===== src/rtl/pong_pkg.sv =====
// Shared pong types: FSM encoding, position widths and default screen centre.
package pong_pkg;

  localparam int unsigned X_W          = 10;
  localparam int unsigned Y_W          = 9;
  localparam int unsigned CNT_W        = 8;
  localparam int unsigned SCREEN_W_DEF = 640;
  localparam int unsigned SCREEN_H_DEF = 480;
  localparam int unsigned CENTER_X     = SCREEN_W_DEF / 2;
  localparam int unsigned CENTER_Y     = SCREEN_H_DEF / 2;

  typedef enum logic [1:0] {
    ST_IDLE  = 2'd0,
    ST_SERVE = 2'd1,
    ST_PLAY  = 2'd2
  } state_t;

endpackage


===== src/rtl/ball_ctrl.sv =====
// Frame-rate ball motion controller: serve/play/score sequencing and ball position.
module ball_ctrl
  import pong_pkg::*;
#(
  parameter int unsigned SCREEN_W    = SCREEN_W_DEF,
  parameter int unsigned SCREEN_H    = SCREEN_H_DEF,
  parameter int unsigned BALL_SIZE   = 10,
  parameter int unsigned SPEED       = 2,
  parameter int unsigned SERVE_DELAY = 60
) (
  input  logic           clk,
  input  logic           rst_n,
  input  logic           frame_tick,
  input  logic           start,
  input  logic           coll_l,
  input  logic           coll_r,
  output logic [X_W-1:0] ball_x,
  output logic [Y_W-1:0] ball_y,
  output logic           in_play,
  output logic           score_l,
  output logic           score_r
);

  // 11-bit intermediates keep every bound check and step free of wrap-around.
  localparam int unsigned AW = 11;
  localparam logic [X_W-1:0]   CX     = X_W'(SCREEN_W / 2);
  localparam logic [Y_W-1:0]   CY     = Y_W'(SCREEN_H / 2);
  localparam logic [AW-1:0]    HALF   = AW'(BALL_SIZE / 2);
  localparam logic [AW-1:0]    SPD    = AW'(SPEED);
  localparam logic [AW-1:0]    X_MAX  = AW'(SCREEN_W - 1);
  localparam logic [AW-1:0]    Y_MAX  = AW'(SCREEN_H - 1);
  localparam logic [CNT_W-1:0] RELOAD = CNT_W'(SERVE_DELAY);

  state_t           state_q, state_d;
  logic [X_W-1:0]   x_q, x_d;
  logic [Y_W-1:0]   y_q, y_d;
  logic             dir_x_q, dir_x_d;
  logic             dir_y_q, dir_y_d;
  logic [CNT_W-1:0] cnt_q, cnt_d;
  logic             in_play_q, score_l_q, score_r_q;
  logic             score_l_d, score_r_d;
  logic             dx, dy, bounce;
  logic [AW-1:0]    x_w, y_w;

  assign x_w = AW'(x_q);
  assign y_w = AW'(y_q);

  // State, position, direction, counter and output registers.
  always_ff @(posedge clk or negedge rst_n) begin
    if (!rst_n) begin
      state_q   <= ST_IDLE;
      x_q       <= CX;
      y_q       <= CY;
      dir_x_q   <= 1'b1;
      dir_y_q   <= 1'b1;
      cnt_q     <= '0;
      in_play_q <= 1'b0;
      score_l_q <= 1'b0;
      score_r_q <= 1'b0;
    end else begin
      state_q   <= state_d;
      x_q       <= x_d;
      y_q       <= y_d;
      dir_x_q   <= dir_x_d;
      dir_y_q   <= dir_y_d;
      cnt_q     <= cnt_d;
      in_play_q <= (state_d == ST_PLAY);
      score_l_q <= score_l_d;
      score_r_q <= score_r_d;
    end
  end

  // Next-state: serve countdown, then per-tick bounce, score and step in priority order.
  always_comb begin
    state_d   = state_q;
    x_d       = x_q;
    y_d       = y_q;
    dir_x_d   = dir_x_q;
    dir_y_d   = dir_y_q;
    cnt_d     = cnt_q;
    score_l_d = 1'b0;
    score_r_d = 1'b0;
    dx        = dir_x_q;
    dy        = dir_y_q;
    bounce    = 1'b0;

    case (state_q)
      ST_IDLE: begin
        if (start) begin
          state_d = ST_SERVE;
          cnt_d   = RELOAD;
        end
      end

      ST_SERVE: begin
        if (frame_tick) begin
          if (cnt_q <= CNT_W'(1)) begin
            state_d = ST_PLAY;
            cnt_d   = '0;
          end else begin
            cnt_d = cnt_q - CNT_W'(1);
          end
        end
      end

      ST_PLAY: begin
        if (frame_tick) begin
          if (coll_l && !dx) begin
            dx     = 1'b1;
            bounce = 1'b1;
          end else if (coll_r && dx) begin
            dx     = 1'b0;
            bounce = 1'b1;
          end
          if (!dy && (y_w < HALF + SPD)) begin
            dy = 1'b1;
          end else if (dy && (y_w + HALF + SPD > Y_MAX)) begin
            dy = 1'b0;
          end

          if (!bounce && !dx && (x_w < HALF + SPD)) begin
            score_r_d = 1'b1;
            x_d       = CX;
            y_d       = CY;
            dir_x_d   = 1'b0;
            dir_y_d   = ~dy;
            state_d   = ST_SERVE;
            cnt_d     = RELOAD;
          end else if (!bounce && dx && (x_w + HALF + SPD > X_MAX)) begin
            score_l_d = 1'b1;
            x_d       = CX;
            y_d       = CY;
            dir_x_d   = 1'b1;
            dir_y_d   = ~dy;
            state_d   = ST_SERVE;
            cnt_d     = RELOAD;
          end else begin
            dir_x_d = dx;
            dir_y_d = dy;
            x_d     = X_W'(dx ? (x_w + SPD) : (x_w - SPD));
            y_d     = Y_W'(dy ? (y_w + SPD) : (y_w - SPD));
          end
        end
      end

      default: state_d = ST_IDLE;
    endcase
  end

  assign ball_x  = x_q;
  assign ball_y  = y_q;
  assign in_play = in_play_q;
  assign score_l = score_l_q;
  assign score_r = score_r_q;

endmodule

===== config.mk =====
export PLATFORM = ihp-sg13g2
export DESIGN_NAME = ball_ctrl
export DESIGN_NICKNAME = d
export VERILOG_FILES = /design/src/rtl/pong_pkg.sv /design/src/rtl/ball_ctrl.sv
export SDC_FILE = /design/constraint.sdc
export NUM_CORES = 1
export LEC_CHECK = 0
export ABC_AREA = 1
export ABC_CLOCK_PERIOD_IN_PS = 2850
export BUFFER_PORTS_ARGS = -buffer_cell sg13g2_buf_2
export CORE_UTILIZATION = 45
export DETAILED_ROUTE_END_ITERATION = 10
export GPL_TIMING_DRIVEN = 0
export PLACE_DENSITY = 0.65
export SETUP_SLACK_MARGIN = 0.15
export SYNTH_ARGS = -nofsm -noshare
export SYNTH_HDL_FRONTEND = slang
export SYNTH_SLANG_ARGS = --single-unit

===== constraint.sdc =====
create_clock -name clk -period 2.85 [get_ports clk]
set_input_delay 0.1425 -clock clk [delete_from_list [all_inputs] [get_ports clk]]
set_output_delay 0.1425 -clock clk [all_outputs]
set_load 0.03 [all_outputs]

* Word level (Yosys, flattened, before mapping)
Index checks and enable logic that the tools add are counted.
Operators by class: add/subtract/negate cells 9, equal/unequal tests 7, multiplexer cells 43, magnitude comparators 5, bitwise operators 1, reduce and logical (&&, ||, !) cells 16
Operators by type and width (count):
- 8-bit 2-to-1 mux | 6
- 10-bit 2-to-1 mux | 3
- 9-bit 2-to-1 mux | 3
- 8-bit case mux with 3 select lines | 1
- 1-bit 2-to-1 mux | 23
- 2-bit 2-to-1 mux | 6
- 10-bit by 2-bit adder with 11-bit output (second input constant) | 1
- 10-bit by 3-bit adder with 11-bit output (second input constant) | 1
- 11-bit by 2-bit adder with 11-bit output (second input constant) | 1
- 11-bit by 10-bit > comparator with 1-bit output (second input constant) | 1
- 11-bit by 9-bit > comparator with 1-bit output (second input constant) | 1
- 10-bit by 2-bit adder with 10-bit output (second input constant) | 1
- 9-bit by 3-bit adder with 10-bit output (second input constant) | 1
- 10-bit by 3-bit less-than comparator with 1-bit output (second input constant) | 1
- 10-bit by 2-bit subtractor with 10-bit output (second input constant) | 1
- 9-bit by 2-bit adder with 9-bit output (second input constant) | 1
- 9-bit by 3-bit less-than comparator with 1-bit output (second input constant) | 1
- 9-bit by 2-bit subtractor with 9-bit output (second input constant) | 1
- 8-bit by 1-bit <= comparator with 1-bit output (second input constant) | 1
- 1-bit logical AND | 8
- 8-bit by 1-bit subtractor with 8-bit output (second input constant) | 1
- 2-bit != test (second input constant) | 3
- 2-bit case mux with 3 select lines | 1
- 5-bit AND reduction | 1
- other kinds (8) | 12
Word-level totals: logic and storage cells 90, register bits after elaboration 34, output and inout bits 22, input port bits 6

* Depth between registers and ports, before layout
Gate-level depths: netlist (run 1).
word-level depth 13, gate-level depth with buffers 18, depth with buffers taken out 18

* Worst setup path after synthesis (run 1)
No wires, ideal clock.
path type register to register, start reg y_q[3], in the netlist ball_y[3], end reg y_q[6], in the netlist ball_y[6], buffers on the path 0, period minus slack after synthesis 1443 ps, cell stages (with the launch flop) 16, arrival 1315 ps, path slack 1407 ps, cell sequence dfrbpq_1 inv_1 nor2_1 nand2_1 nand2_1 nand2_1 nand2_2 nand2_2 xnor2_1 nor2b_2 nor2b_2 nand2_2 nand3_1 nand2_2 xor2_1 o21ai_1
On the way: word-level cells in the longest chain between the ends 11
RTL lines:
- start: declaration | RTL line ball_ctrl.sv:36 | logic [Y_W-1:0] y_q, y_d;
- start signal: assignment | RTL line ball_ctrl.sv:63 | y_q <= y_d;
- 9-bit by 3-bit adder with 10-bit output | RTL line ball_ctrl.sv:117 | end else if (dy && (y_w + HALF + SPD > Y_MAX)) begin
- 10-bit by 2-bit adder with 11-bit output | RTL line ball_ctrl.sv:117
- 11-bit by 9-bit > comparator with 1-bit output | RTL line ball_ctrl.sv:117
- 1-bit logical AND | RTL line ball_ctrl.sv:117
- 1-bit 2-to-1 mux | RTL line ball_ctrl.sv:117
- 1-bit 2-to-1 mux | RTL line ball_ctrl.sv:115 | if (!dy && (y_w < HALF + SPD)) begin
- 1-bit 2-to-1 mux | RTL line ball_ctrl.sv:107 | if (frame_tick) begin
- 1-bit 2-to-1 mux | RTL line ball_ctrl.sv:87 | case (state_q)
- 9-bit 2-to-1 mux * | RTL line ball_ctrl.sv:141 | y_d = Y_W'(dy ? (y_w + SPD) : (y_w - SPD));
- 9-bit 2-to-1 mux * | RTL line ball_ctrl.sv:129 | end else if (!bounce && dx && (x_w + HALF + SPD > X_MAX)) begin
- 9-bit 2-to-1 mux * | RTL line ball_ctrl.sv:121 | if (!bounce && !dx && (x_w < HALF + SPD)) begin
Every way passes the cells marked *; elsewhere a longest branch is shown, timed or not. The select of a mux whose other input is x is not followed. A chain may end at the register's enable or synchronous reset.

* Worst setup path in the final report (run 1)
start reg dir_x_q, end reg x_q[9], in the netlist ball_x[9]
On the way: word-level cells in the longest chain between the ends 10
RTL lines:
- start: declaration | RTL line ball_ctrl.sv:37 | logic dir_x_q, dir_x_d;
- start signal: assignment | RTL line ball_ctrl.sv:64 | dir_x_q <= dir_x_d;
- 1-bit logical AND / 1-bit zero test (equally long branches) | RTL line ball_ctrl.sv:111, ball_ctrl.sv:108
- 1-bit 2-to-1 mux / 1-bit logical AND (equally long branches) | RTL line ball_ctrl.sv:111, ball_ctrl.sv:108
- 1-bit 2-to-1 mux | RTL line ball_ctrl.sv:108 | if (coll_l && !dx) begin
- 1-bit 2-to-1 mux | RTL line ball_ctrl.sv:107
- 1-bit 2-to-1 mux | RTL line ball_ctrl.sv:87
- 1-bit zero test | RTL line ball_ctrl.sv:121, ball_ctrl.sv:129
- 1-bit logical AND (2 in a row) | RTL line ball_ctrl.sv:129
- 10-bit 2-to-1 mux | RTL line ball_ctrl.sv:129
- 10-bit 2-to-1 mux * | RTL line ball_ctrl.sv:121
- end signal: assignment | RTL line ball_ctrl.sv:52 | x_q <= CX;
- end signal: assignment | RTL line ball_ctrl.sv:62 | x_q <= x_d;
- end: declaration | RTL line ball_ctrl.sv:35 | logic [X_W-1:0] x_q, x_d;
Marks and branches as above.

==> results.txt, run 1 <==
----------------------------------------------------
[Setup path]
  CP Data Required Time ... 2960 ps
  Reg2Reg Setup Slack ... 1100 ps
  RR Startpoint ... dir_x_q
  Worst setup path start ... dir_x_q
  CP max FO ... 8
  R2r endpoint ... ball_x[9]
  FF-to-FF path depth ... 17
  Critical path class ... flop to flop
  Crit. End Element ... flop
  Arr. time, crit path ... 1860 ps
  Worst Setup Start Kind ... flop

[Drt]
  Drt initial violations ... between 60 and 70
  Vias per Instance ... between 5 and 6
  Count of vias placed by the detailed router ... about 1800
  Total Wirelength ... 6700 um
  Post-detailed-route wirelength per cell ... 20.7 um
  Number of iterations in the first detailed-routing pass ... 4
  Count of unresolved DRC violations after routing ... 0
  Antenna-violating nets left ... 0

[Die]
  Initial Util ... 0.467
  Number of tapcells ... 0
  Height of the chip ... 125 um
  Total Die Area ... about 16000 um^2
  Die outline width ... approximately 120 um
  Site row count ... 23
  Placeable core area ... a little under 8000 um^2
  Count of boundary I/O pins ... 28

[Global routing]
  Pin count of the biggest net entering global routing ... 9
  GRT overflow ... 0
  Number of global-route vias before repair ... between 1500 and 2000
  Global Route Usage Sum ... 0.0638
  Antenna violations before repair ... 0
  Wire length of the first global-routing pass ... 11100 um

[Synth]
  Most instantiated cells after synthesis ... 44 x sg13g2_inv_1, 42 x sg13g2_nand2_1, 34 x sg13g2_nor2_1
  Number of instances in the synthesized netlist ... between 200 and 300
  Simple-gate portion of the synthesized area ... 0.317
  Number of distinct library cells after synthesis ... 29
  Post-Syn Area ... approximately 3600 um^2
  Yosys warns ... 1
  Sequential cell area fraction in the yosys report ... 0.419
  Syn avg cell area ... about 13 um^2
  Area share of xor/xnor cells in the synthesized design ... 0.0560
  Most frequent cell after synthesis ... sg13g2_inv_1
  Combinational family with the most area after synthesis ... simple AND/OR/NAND/NOR gates
  Leading post-synthesis cells by cell area ... sg13g2_dfrbpq_1 42%, sg13g2_nand2_1 8.4%, sg13g2_nor2_1 6.8%
  Post-synthesis compound-gate area fraction ... 0.113
  Cell taking the most area after synthesis ... sg13g2_dfrbpq_1
  Area share of the largest cell type after synthesis ... 0.419
  Most used DFF post-synth ... sg13g2_dfrbpq_1
  Number of synthesized register bits ... 31
  Post-synthesis mux area share ... 0.00500

[Clock network]
  PostCTS Resize Cnt ... 0
  Hold_buf cts ... 0
  Sinks on Clock Net ... 31
  Num CTS Buffers ... 9
  TritonCTS clock tree ... built
  Post CTS Setup Buffer Count ... 0
  H-Tree Level Count ... 3
  Clk pin slew, worst setup/hold paths ... 40 ps
  Clock tree root driver cell ... sg13g2_buf_4
  Longest Clk Path Bufs ... 2
  Insertion delay to the later sink of the worst-skew pair ... ~220 ps

[Pwr]
  Combinational fraction of design power ... 0.468
  Internal Pwr Total ... approximately 1.3 mW
  Power density over the cells ... around 520 nW/um^2
  Portion of total power attributed to sequential cells ... 0.429
  Clock network power share ... 0.102
  NetSw ... 0.796 mW
  Overall power after layout ... ~2.1 mW
  Switching power share of the total ... 0.375
  Maximum vdd drop ... roughly 3500 uV
  P_leak ... approximately 240 nW

[Finish]
  Final instance count without filler cells ... between 300 and 400
  Syn-to-layout area delta ... 12.2%
  Area of combinational cells with multiple inputs ... approximately 1800 um^2
  Finished Core Util ... 0.524
  Fraction of layout instances using a drive strength above 1 ... 0.167
  Area of all placed cells without fillers ... 4070 um^2
  # fillers ... 479
  Antenna Diode Count ... 0
  NumNets Final ... 330
  Area taken by flip-flops and latches ... between 1500 and 2000 um^2

[Timing]
  Tcrit/Tclk final ... 0.614
  Final hold violations ... 0
  Highest Clock Rate ... roughly 570 MHz
  Final worst hold slack ... ~170 ps
  Minimum clock period ... between 1500 and 2000 ps
  Clock skew ... 4.32 ps
  RSZ-0062 raised after global routing ... no
  Count of final setup violators ... 0
  Worst-margin pin slew ... between 300 and 400 ps
  Least setup slack across all paths after layout ... approximately 1100 ps
  Total Neg Setup Slack ... 0 ps
  Pins over their fanout limit ... 0
  Final number of max-transition violations ... 0
  Relative slew margins ... 0.873

[Place]
  Placement Cell Area ... 3930 um^2
  HPWL reported at the end of detailed placement ... roughly 5200 um
  Port-buffer cells ... 25
  Worst slack at placement ... 1130 ps
  Gpl congestion ... between 0.4 and 0.5
  Placed cell count ... ~310

[Run status]
  Result of the run ... complete, no violations

[Min path]
  Min-delay worst type ... input port to flop
  Instance count along the most critical hold path ... 4
  Beginning of the worst hold path ... frame_tick
  Capture endpoint of the worst hold path ... in_play

[Job]
  Max-cap violations ... 0

----------------------------------------------------
## registers in the layout, indices dropped and copies added (netlist names)
register,count
score_l,1
in_play,1
dir_y_q,1
state_q,1
score_r,1
dir_x_q,1
cnt_q,8
ball_x,9
ball_y,8
## cells in the final DEF, fill, tap and decap left out, types with 3 or more instances in the layout
| cell | synthesis | routed |
|---|---|---|
| sg13g2_a21oi_1 | 11 | 11 |
| sg13g2_a22oi_1 | 4 | 4 |
| sg13g2_buf_1 | 4 | 14 |
| sg13g2_buf_2 | 0 | 25 |
| sg13g2_buf_4 | 1 | 10 |
| sg13g2_dfrbpq_1 | 31 | 31 |
| sg13g2_inv_1 | 44 | 45 |
| sg13g2_nand2_1 | 42 | 42 |
| sg13g2_nand2_2 | 10 | 10 |
| sg13g2_nand2b_1 | 5 | 5 |
| sg13g2_nand3_1 | 13 | 13 |
| sg13g2_nand3b_1 | 4 | 4 |
| sg13g2_nor2_1 | 34 | 34 |
| sg13g2_nor2b_1 | 3 | 3 |
| sg13g2_nor2b_2 | 3 | 3 |
| sg13g2_nor3_1 | 14 | 14 |
| sg13g2_o21ai_1 | 25 | 25 |
| sg13g2_xnor2_1 | 13 | 13 |
## critical path: stages (launching register included)
cell and delay, ps:
sg13g2_dfrbpq_1 210, sg13g2_nand2_1 90, sg13g2_nand2_2 70, sg13g2_buf_8 80
sg13g2_buf_1 180, sg13g2_xnor2_1 150, sg13g2_nor2b_2 170, sg13g2_nor2_2 60
sg13g2_nand2_2 40, sg13g2_nand3_1 110, sg13g2_nand2_2 70, sg13g2_nand2_2 50
sg13g2_nand2_2 50, sg13g2_nand3_1 100, sg13g2_nand2_1 60, sg13g2_nand2_1 50
sg13g2_nand3_1 40, sg13g2_nand2_1 50
## layer usage
layer	track usage	wire [um]
Metal3	0.102	3070
Metal4	0	107
Metal5	0	0
Metal2	0.160	3520
## logic make-up after synthesis
logic type | after synthesis
AND/OR/NAND/NOR | 135
buffers and inverters | 52
AO/OA/AOI/OAI | 43
flip-flops | 31
XOR/XNOR | 14
multiplexers | 1
other | 1
## area by class of cell
class,count,share of cell area
Timing Repair Buffer,35,0.0736
Sequential cell,31,0.373
Multi-Input combinational cell,193,0.437
Buffer,6,0.0165
Tie cell,2,0.00357
Inverter,46,0.0624
Clock buffer,9,0.0321
Clock inverter,1,0.00134
## worst max-delay path by stage
stage,endpoint,depth (start not counted)
floorplan,ball_y[6],15
global placement,cnt_q[0],11
detailed placement,ball_x[9],17
CTS,ball_x[9],17
global route,ball_x[9],17
finish,ball_x[9],17
## power groups by stage
stage	clock network, mW	registers (mW)	logic (mW)
2_1_floorplan	0	0.960	0.703
3_3_place_gp	0	0.916	0.957
3_5_place_dp	0	0.919	0.987
4_1_cts	0.225	0.914	0.994
5_1_grt	0.239	0.930	1.11
6_report	0.217	0.911	0.995
(Power assumes the default switching activity.)
==> inputs of run 2 (changes only) <==
ABC_CLOCK_PERIOD_IN_PS = 1800   (was 2850)
clock period = 1.8 ns   (was 2.85 ns; I/O delays follow)
==> results.txt, run 2 (synthesis results as in run 1) <==
----------------------------------------------------
[Pwr]
  P_leak ... 233 nW (was 243 nW)
  Maximum vdd drop ... 6330 uV (was 3530 uV)
  Power density over the cells ... 832 nW/um^2 (was 522 nW/um^2)
  Overall power after layout ... 3.54 mW (was 2.12 mW)

[Timing]
  Clock skew ... 4.71 ps (was 4.32 ps)
  Minimum clock period ... 1590 ps (was 1750 ps)
  Worst-margin pin slew ... 315 ps (was 318 ps)
  Least setup slack across all paths after layout ... 212 ps (was 1100 ps)
  Tcrit/Tclk final ... 0.882 (was 0.614)
  Count of final setup violators ... 0 (unchanged)
  Highest Clock Rate ... 630 MHz (was 572 MHz)
  Pins over their fanout limit ... 0 (unchanged)
  RSZ-0062 raised after global routing ... yes (was no)
  Total Neg Setup Slack ... 0 ps (unchanged)
  Relative slew margins ... 0.874 (was 0.873)
  Final hold violations ... 0 (unchanged)
  Final number of max-transition violations ... 0 (unchanged)

[Drt]
  Number of iterations in the first detailed-routing pass ... 4 (unchanged)
  Total Wirelength ... 6970 um (was 6700 um)
  Wire length on Metal2 ... 3730 um (was 3520 um)
  Count of vias placed by the detailed router ... 1904 (was 1831)
  Top routing layer used ... Metal4 (unchanged)
  Post-detailed-route wirelength per cell ... 20.6 um (was 20.7 um)
  Antenna-violating nets left ... 0 (unchanged)
  Routed Metal4 length ... 101 um (was 107 um)
  Drt initial violations ... 101 (was 65)
  Wire length on Metal3 ... 3140 um (was 3070 um)
  Count of unresolved DRC violations after routing ... 0 (unchanged)
  Vias per Instance ... 5.62 (was 5.67)

[Die]
  Initial Util ... 0.467 (unchanged)
  Site row count ... 23 (unchanged)
  Number of tapcells ... 0 (unchanged)
  Height of the chip ... 125 um (unchanged)
  Count of boundary I/O pins ... 28 (unchanged)
  Total Die Area ... 15600 um^2 (unchanged)
  Placeable core area ... 7760 um^2 (unchanged)
  Die outline width ... 125 um (unchanged)

[Finish]
  Fraction of layout instances using a drive strength above 1 ... 0.201 (was 0.167)
  Finished Core Util ... 0.548 (was 0.524)
  Most common cell after layout, fill and taps aside ... sg13g2_inv_1 (unchanged)
  Syn-to-layout area delta ... 17.3% (was 12.2%)
  Max reg flops ... 9 (unchanged)
  Antenna Diode Count ... 0 (unchanged)
  Highest-count cells in the layout ignoring fill and taps ... 44 x sg13g2_inv_1, 40 x sg13g2_nand2_1, 32 x sg13g2_nor2_1 (was 45 x sg13g2_inv_1, 42 x sg13g2_nand2_1, 34 x sg13g2_nor2_1)
  NumNets Final ... 346 (was 330)
  # fillers ... 476 (was 479)

[Clock network]
  Clock tree root driver cell ... sg13g2_buf_4 (unchanged)
  Sinks on Clock Net ... 31 (unchanged)
  TritonCTS clock tree ... built (unchanged)
  Clk pin slew, worst setup/hold paths ... 40 ps (about the same)
  Hold_buf cts ... 0 (unchanged)
  Insertion delay to the later sink of the worst-skew pair ... 220 ps (about the same)
  Num CTS Buffers ... 9 (unchanged)
  Longest Clk Path Bufs ... 2 (unchanged)
  H-Tree Level Count ... 3 (unchanged)

[Place]
  HPWL reported at the end of detailed placement ... 5190 um (unchanged)
  Gpl congestion ... 0.485 (unchanged)
  Worst slack at placement ... 77.4 ps (was 1130 ps)
  Port-buffer cells ... 25 (unchanged)

[Min path]
  Min-delay worst type ... input port to flop (unchanged)
  Instance count along the most critical hold path ... 4 (unchanged)
  Beginning of the worst hold path ... frame_tick (unchanged)

[Setup path]
  Worst setup path start ... dir_x_q (unchanged)
  CP max FO ... 8 (unchanged)
  Critical path class ... flop to flop (unchanged)
  FF-to-FF path depth ... 18 (was 17)
  Crit. End Element ... flop (unchanged)
  RR Startpoint ... dir_x_q (unchanged)
  Reg2Reg Setup Slack ... 210 ps (was 1100 ps)
  Worst Setup Start Kind ... flop (unchanged)
  CP Data Required Time ... 1910 ps (was 2960 ps)
  Arr. time, crit path ... 1690 ps (was 1860 ps)

[Global routing]
  Number of global-route vias before repair ... 1907 (was 1911)
  GRT overflow ... 0 (unchanged)
  Pin count of the biggest net entering global routing ... 9 (unchanged)
  Wire length of the first global-routing pass ... 11100 um (about the same)
  Antenna violations before repair ... 0 (unchanged)
  Global Route Usage Sum ... 0.0640 (was 0.0638)

[Job]
  Max-cap violations ... 0 (unchanged)

[Run status]
  Result of the run ... complete, no violations (unchanged)

----------------------------------------------------
-- run 2: through the flow --
stage / area (um^2) / std cells / hold slack (ps)
4_1_cts: 4080 / 324 / 116
3_5_place_dp: 3930 / 313 / 261
5_1_grt: 4250 / 339 / 136
6_report: 4250 / 339 / 122
2_1_floorplan: 3630 / 278 / 187
3_3_place_gp: 3860 / 303 / 261
-- run 2: path summary, 6_finish.rpt --
check                       endpoint
hold / removal               in_play
hold reg to reg             cnt_q[7]
min in group asynchronous   cnt_q[5]
max in group asynchronous   cnt_q[4]
setup / recovery           ball_x[9]
setup reg to reg           ball_x[9]
-- run 2: what timing repair did --
action / CTS / global route
setup endpoints to repair: 2 / 16
gates resized for setup: 1 / 17
setup buffers: 1 / 15
pin swaps: 0 / 5
-- run 2: critical path: stages, from the launching register on --
cell and delay [ps]:
sg13g2_dfrbpq_2 210, sg13g2_inv_2 30, sg13g2_nand2b_2 30, sg13g2_nand2_2 70
sg13g2_buf_8 90, sg13g2_buf_8 80, sg13g2_xnor2_1 110, sg13g2_nor2b_2 170
sg13g2_nor2_2 60, sg13g2_nand2_2 40, sg13g2_nand3_1 110, sg13g2_nand2_2 70
sg13g2_nand2_2 50, sg13g2_nand2_2 50, sg13g2_nand3_1 100, sg13g2_nand2_1 60
sg13g2_nand2_1 50, sg13g2_nand3_1 40, sg13g2_nand2_1 40
-- run 2: power breakdown --
group / total [mW] / switching (mW) / internal [mW]
clock: 0.344 / 0.160 / 0.184
sequential: 1.45 / 0.157 / 1.30
combinational: 1.74 / 1.00 / 0.739
total: 3.54 / 1.32 / 2.22
-- run 2: metal layers --
layer   vias up  global-route usage
Metal5        -                   0
Metal4        0                   0
Metal3       27               0.101
Metal2      841               0.162
Metal1     1036                   -
-- run 2: final cells by class --
cell class | instances | area [um^2] | area share
clock inverter | 1 | 5.44 | 0.00128
inverter | 46 | 256 | 0.0602
timing repair buffer | 51 | 450 | 0.106
buffer | 6 | 67.1 | 0.0158
clock buffer | 9 | 131 | 0.0307
sequential | 31 | 1530 | 0.359
tie | 2 | 14.5 | 0.00341
multi-input combinational | 193 | 1800 | 0.424
==> inputs of run 3 (changes only) <==
--- a/config.mk
+++ b/config.mk
@@ -6,5 +6,4 @@
 export NUM_CORES = 1
 export LEC_CHECK = 0
-export ABC_AREA = 1
 export ABC_CLOCK_PERIOD_IN_PS = 1800
 export BUFFER_PORTS_ARGS = -buffer_cell sg13g2_buf_2
==> constraint.sdc (replaced) <==
create_clock -name clk -period 1.8 [get_ports clk]
set_input_delay 0.09 -clock clk [delete_from_list [all_inputs] [get_ports clk]]
set_output_delay 0.09 -clock clk [all_outputs]
set_load 0.01 [all_outputs]
==> results.txt, run 3 <==
----------------------------------------------------
[Run status]
  Result of the run ... complete, no violations (unchanged)

[Die]
  Height of the chip ... 126 um (was 125 um)
  Count of boundary I/O pins ... 28 (unchanged)
  Initial Util ... 0.472 (was 0.467)
  Number of tapcells ... 0 (unchanged)
  Die outline width ... 126 um (was 125 um)
  Total Die Area ... 15800 um^2 (was 15600 um^2)
  Site row count ... 23 (unchanged)
  Placeable core area ... 7850 um^2 (was 7760 um^2)

[Pwr]
  Power density over the cells ... 308 nW/um^2 (was 832 nW/um^2)
  NetSw ... 0.223 mW (was 1.32 mW)
  Combinational fraction of design power ... 0.050 (was 0.493)
  P_leak ... 236 nW (was 233 nW)
  Maximum vdd drop ... 4630 uV (was 6330 uV)
  Internal Pwr Total ... 1.16 mW (was 2.22 mW)
  Switching power share of the total ... 0.162 (was 0.373)
  Clock network power share ... 0.254 (was 0.097)
  Portion of total power attributed to sequential cells ... 0.696 (was 0.410)

[Timing]
  Tcrit/Tclk final ... 0.877 (was 0.882)
  Count of final setup violators ... 0 (unchanged)
  Highest Clock Rate ... 633 MHz (was 630 MHz)
  Pins over their fanout limit ... 0 (unchanged)
  Relative slew margins ... 0.851 (was 0.874)
  Final number of max-transition violations ... 0 (unchanged)
  RSZ-0062 raised after global routing ... yes (unchanged)
  Minimum clock period ... 1580 ps (was 1590 ps)
  Worst-margin pin slew ... 374 ps (was 315 ps)
  Total Neg Setup Slack ... 0 ps (unchanged)
  Final hold violations ... 0 (unchanged)
  Clock skew ... 4.96 ps (was 4.71 ps)

[Drt]
  Vias per Instance ... 6.13 (was 5.62)
  Number of iterations in the first detailed-routing pass ... 4 (unchanged)
  Count of vias placed by the detailed router ... 2073 (was 1904)
  Count of unresolved DRC violations after routing ... 0 (unchanged)
  Drt initial violations ... 134 (was 101)
  Total Wirelength ... 7660 um (was 6970 um)
  Antenna-violating nets left ... 0 (unchanged)
  Post-detailed-route wirelength per cell ... 22.7 um (was 20.6 um)

[Clock network]
  TritonCTS clock tree ... built (unchanged)
  Insertion delay to the later sink of the worst-skew pair ... 220 ps (about the same)
  Clk pin slew, worst setup/hold paths ... 40 ps (about the same)
  Clock tree root driver cell ... sg13g2_buf_4 (unchanged)
  Longest Clk Path Bufs ... 2 (unchanged)
  Hold_buf cts ... 0 (unchanged)
  H-Tree Level Count ... 3 (unchanged)
  Sinks on Clock Net ... 31 (unchanged)
  Num CTS Buffers ... 9 (unchanged)

[Global routing]
  Pin count of the biggest net entering global routing ... 9 (unchanged)
  Number of global-route vias before repair ... 2023 (was 1907)
  Antenna violations before repair ... 0 (unchanged)
  Global Route Usage Sum ... 0.0679 (was 0.0640)
  Wire length of the first global-routing pass ... 12000 um (was 11100 um)
  GRT overflow ... 0 (unchanged)

[Place]
  Placed cell count ... 307 (was 313)
  Gpl congestion ... 0.496 (was 0.485)
  Port-buffer cells ... 25 (unchanged)
  Placement Cell Area ... 4070 um^2 (was 3930 um^2)
  HPWL reported at the end of detailed placement ... 5530 um (was 5190 um)

[Synth]
  Sequential cell area fraction in the yosys report ... 0.410 (was 0.419)
  Post-Syn Area ... 3710 um^2 (was 3630 um^2)
  Most used DFF post-synth ... sg13g2_dfrbpq_1 (unchanged)
  Syn avg cell area ... 14.1 um^2 (was 13.1 um^2)
  Leading post-synthesis cells by cell area ... sg13g2_dfrbpq_1 41%, sg13g2_o21ai_1 10%, sg13g2_nand2_1 5.1% (was sg13g2_dfrbpq_1 42%, sg13g2_nand2_1 8.4%, sg13g2_nor2_1 6.8%)
  Most instantiated cells after synthesis ... 42 x sg13g2_o21ai_1, 31 x sg13g2_dfrbpq_1, 26 x sg13g2_nand2_1 (was 44 x sg13g2_inv_1, 42 x sg13g2_nand2_1, 34 x sg13g2_nor2_1)
  Area share of the largest cell type after synthesis ... 0.410 (was 0.419)
  Cell taking the most area after synthesis ... sg13g2_dfrbpq_1 (unchanged)
  Number of instances in the synthesized netlist ... 263 (was 277)
  Yosys warns ... 1 (unchanged)
  Number of synthesized register bits ... 31 (unchanged)
  Number of distinct library cells after synthesis ... 32 (was 29)
  Most frequent cell after synthesis ... sg13g2_o21ai_1 (was sg13g2_inv_1)

[Setup path]
  Crit. End Element ... flop (unchanged)
  Capturing instance or port of the critical path ... ball_y[3] (was ball_x[9])
  Critical path class ... flop to flop (unchanged)
  R2r endpoint ... ball_y[3] (was ball_x[9])
  FF-to-FF path depth ... 11 (was 18)
  Arr. time, crit path ... 1680 ps (was 1690 ps)
  CP Data Required Time ... 1900 ps (was 1910 ps)
  Worst Setup Start Kind ... flop (unchanged)
  CP max FO ... 8 (unchanged)
  Worst setup path start ... ball_y[6] (was dir_x_q)
  RR Startpoint ... ball_y[6] (was dir_x_q)
  Reg2Reg Setup Slack ... 220 ps (was 210 ps)

[Finish]
  Area of all placed cells without fillers ... 4480 um^2 (was 4250 um^2)
  Max reg flops ... 9 (unchanged)
  Highest-count cells in the layout ignoring fill and taps ... 42 x sg13g2_o21ai_1, 41 x sg13g2_buf_1, 30 x sg13g2_buf_2, 30 x sg13g2_dfrbpq_1, 25 x sg13g2_nand2_1 (was 44 x sg13g2_inv_1, 40 x sg13g2_nand2_1, 32 x sg13g2_nor2_1)
  # fillers ... 435 (was 476)
  Final instance count without filler cells ... 338 (was 339)
  NumNets Final ... 345 (was 346)
  Syn-to-layout area delta ... 20.9% (was 17.3%)
  Antenna Diode Count ... 0 (unchanged)
  Fraction of layout instances using a drive strength above 1 ... 0.163 (was 0.201)
  Most common cell after layout, fill and taps aside ... sg13g2_o21ai_1 (was sg13g2_inv_1)

[Min path]
  Beginning of the worst hold path ... start (was frame_tick)
  Min-delay worst type ... input port to flop (unchanged)

[Job]
  Max-cap violations ... 0 (unchanged)

----------------------------------------------------
==> run 3: worst max-delay path: stages, from the launching register on <==
cell and delay (ps):
sg13g2_dfrbpq_1 190, sg13g2_buf_8 80, sg13g2_buf_16 60, sg13g2_nand2_2 50, sg13g2_or4_1 220, sg13g2_a221oi_1 200, sg13g2_buf_4 170, sg13g2_buf_16 80
sg13g2_nand2_2 40, sg13g2_mux2_1 120, sg13g2_a221oi_1 150, sg13g2_o21ai_1 90
==> run 3: kinds of logic (layout without fill, tap and decap cells) <==
logic type / count (synthesis) / in the layout / share of synthesized area
other: 1 / 2 / 0.00196
xor gates and xnor gates: 4 / 4 / 0.0157
DFF: 31 / 31 / 0.410
muxes: 3 / 3 / 0.0147
and+or+nand+nor: 110 / 110 / 0.264
AOI/OAI and AO/OA: 83 / 83 / 0.227
buffers and inverters: 31 / 105 / 0.0676
==> run 3: power by group through the flow <==
stage                     logic (mW)  registers, mW  clock network (mW)
after global placement        0.0631          0.971                   0
after floorplan               0.0435          0.967                   0
final                         0.0689          0.961               0.350
after global routing          0.0777          0.963               0.392
after CTS                     0.0673          0.961               0.364
after detailed placement      0.0667          0.972                   0
==> run 3: area by class of cell <==
type | instances | area (um^2) | area share
multi-input cells | 200 | 1960 | 0.436
flip-flops and latches | 31 | 1520 | 0.339
repair buffers | 64 | 604 | 0.135
plain buffers | 15 | 161 | 0.0360
clock buffers | 9 | 131 | 0.0291
inverters | 16 | 88.9 | 0.0198
tie cells | 2 | 14.5 | 0.00324
clock inverters | 1 | 5.44 | 0.00121
==> run 3: timing repair <==
action / 4_1_cts / 5_1_grt
gates resized for setup: 3 / 15
setup buffers: 4 / 17
pin swaps: 2 / 10
endpoints found under the setup margin: 5 / 17
==> run 3: how the worst min path moves through the flow <==
stage	cells past startpoint	end	slack, ps
finish	3	state_q[0]	120
global route	3	state_q[0]	120
CTS	4	score_l	100
detailed placement	1	cnt_q[7]	270
global placement	1	cnt_q[7]	270
floorplan	0	ball_x[1]	190
==> run 3: routing by layer <==
metal	up-vias	routed length, um	global-route usage
Metal4	0	314	0.00181
Metal1	1104	-	-
Metal5	-	0	0
Metal2	906	3970	0.169
Metal3	63	3370	0.109
==> run 3: per-stage QoR <==
step | setup slack [ps] | hold slack, ps | power (mW) | util
3_3_place_gp | 298 | 269 | 1.03 | 0.502
6_report | 221 | 120 | 1.38 | 0.571
2_1_floorplan | 460 | 187 | 1.01 | -
5_1_grt | 127 | 117 | 1.43 | 0.571
4_1_cts | 157 | 103 | 1.39 | 0.541
3_5_place_dp | -56.7 | 267 | 1.04 | 0.519
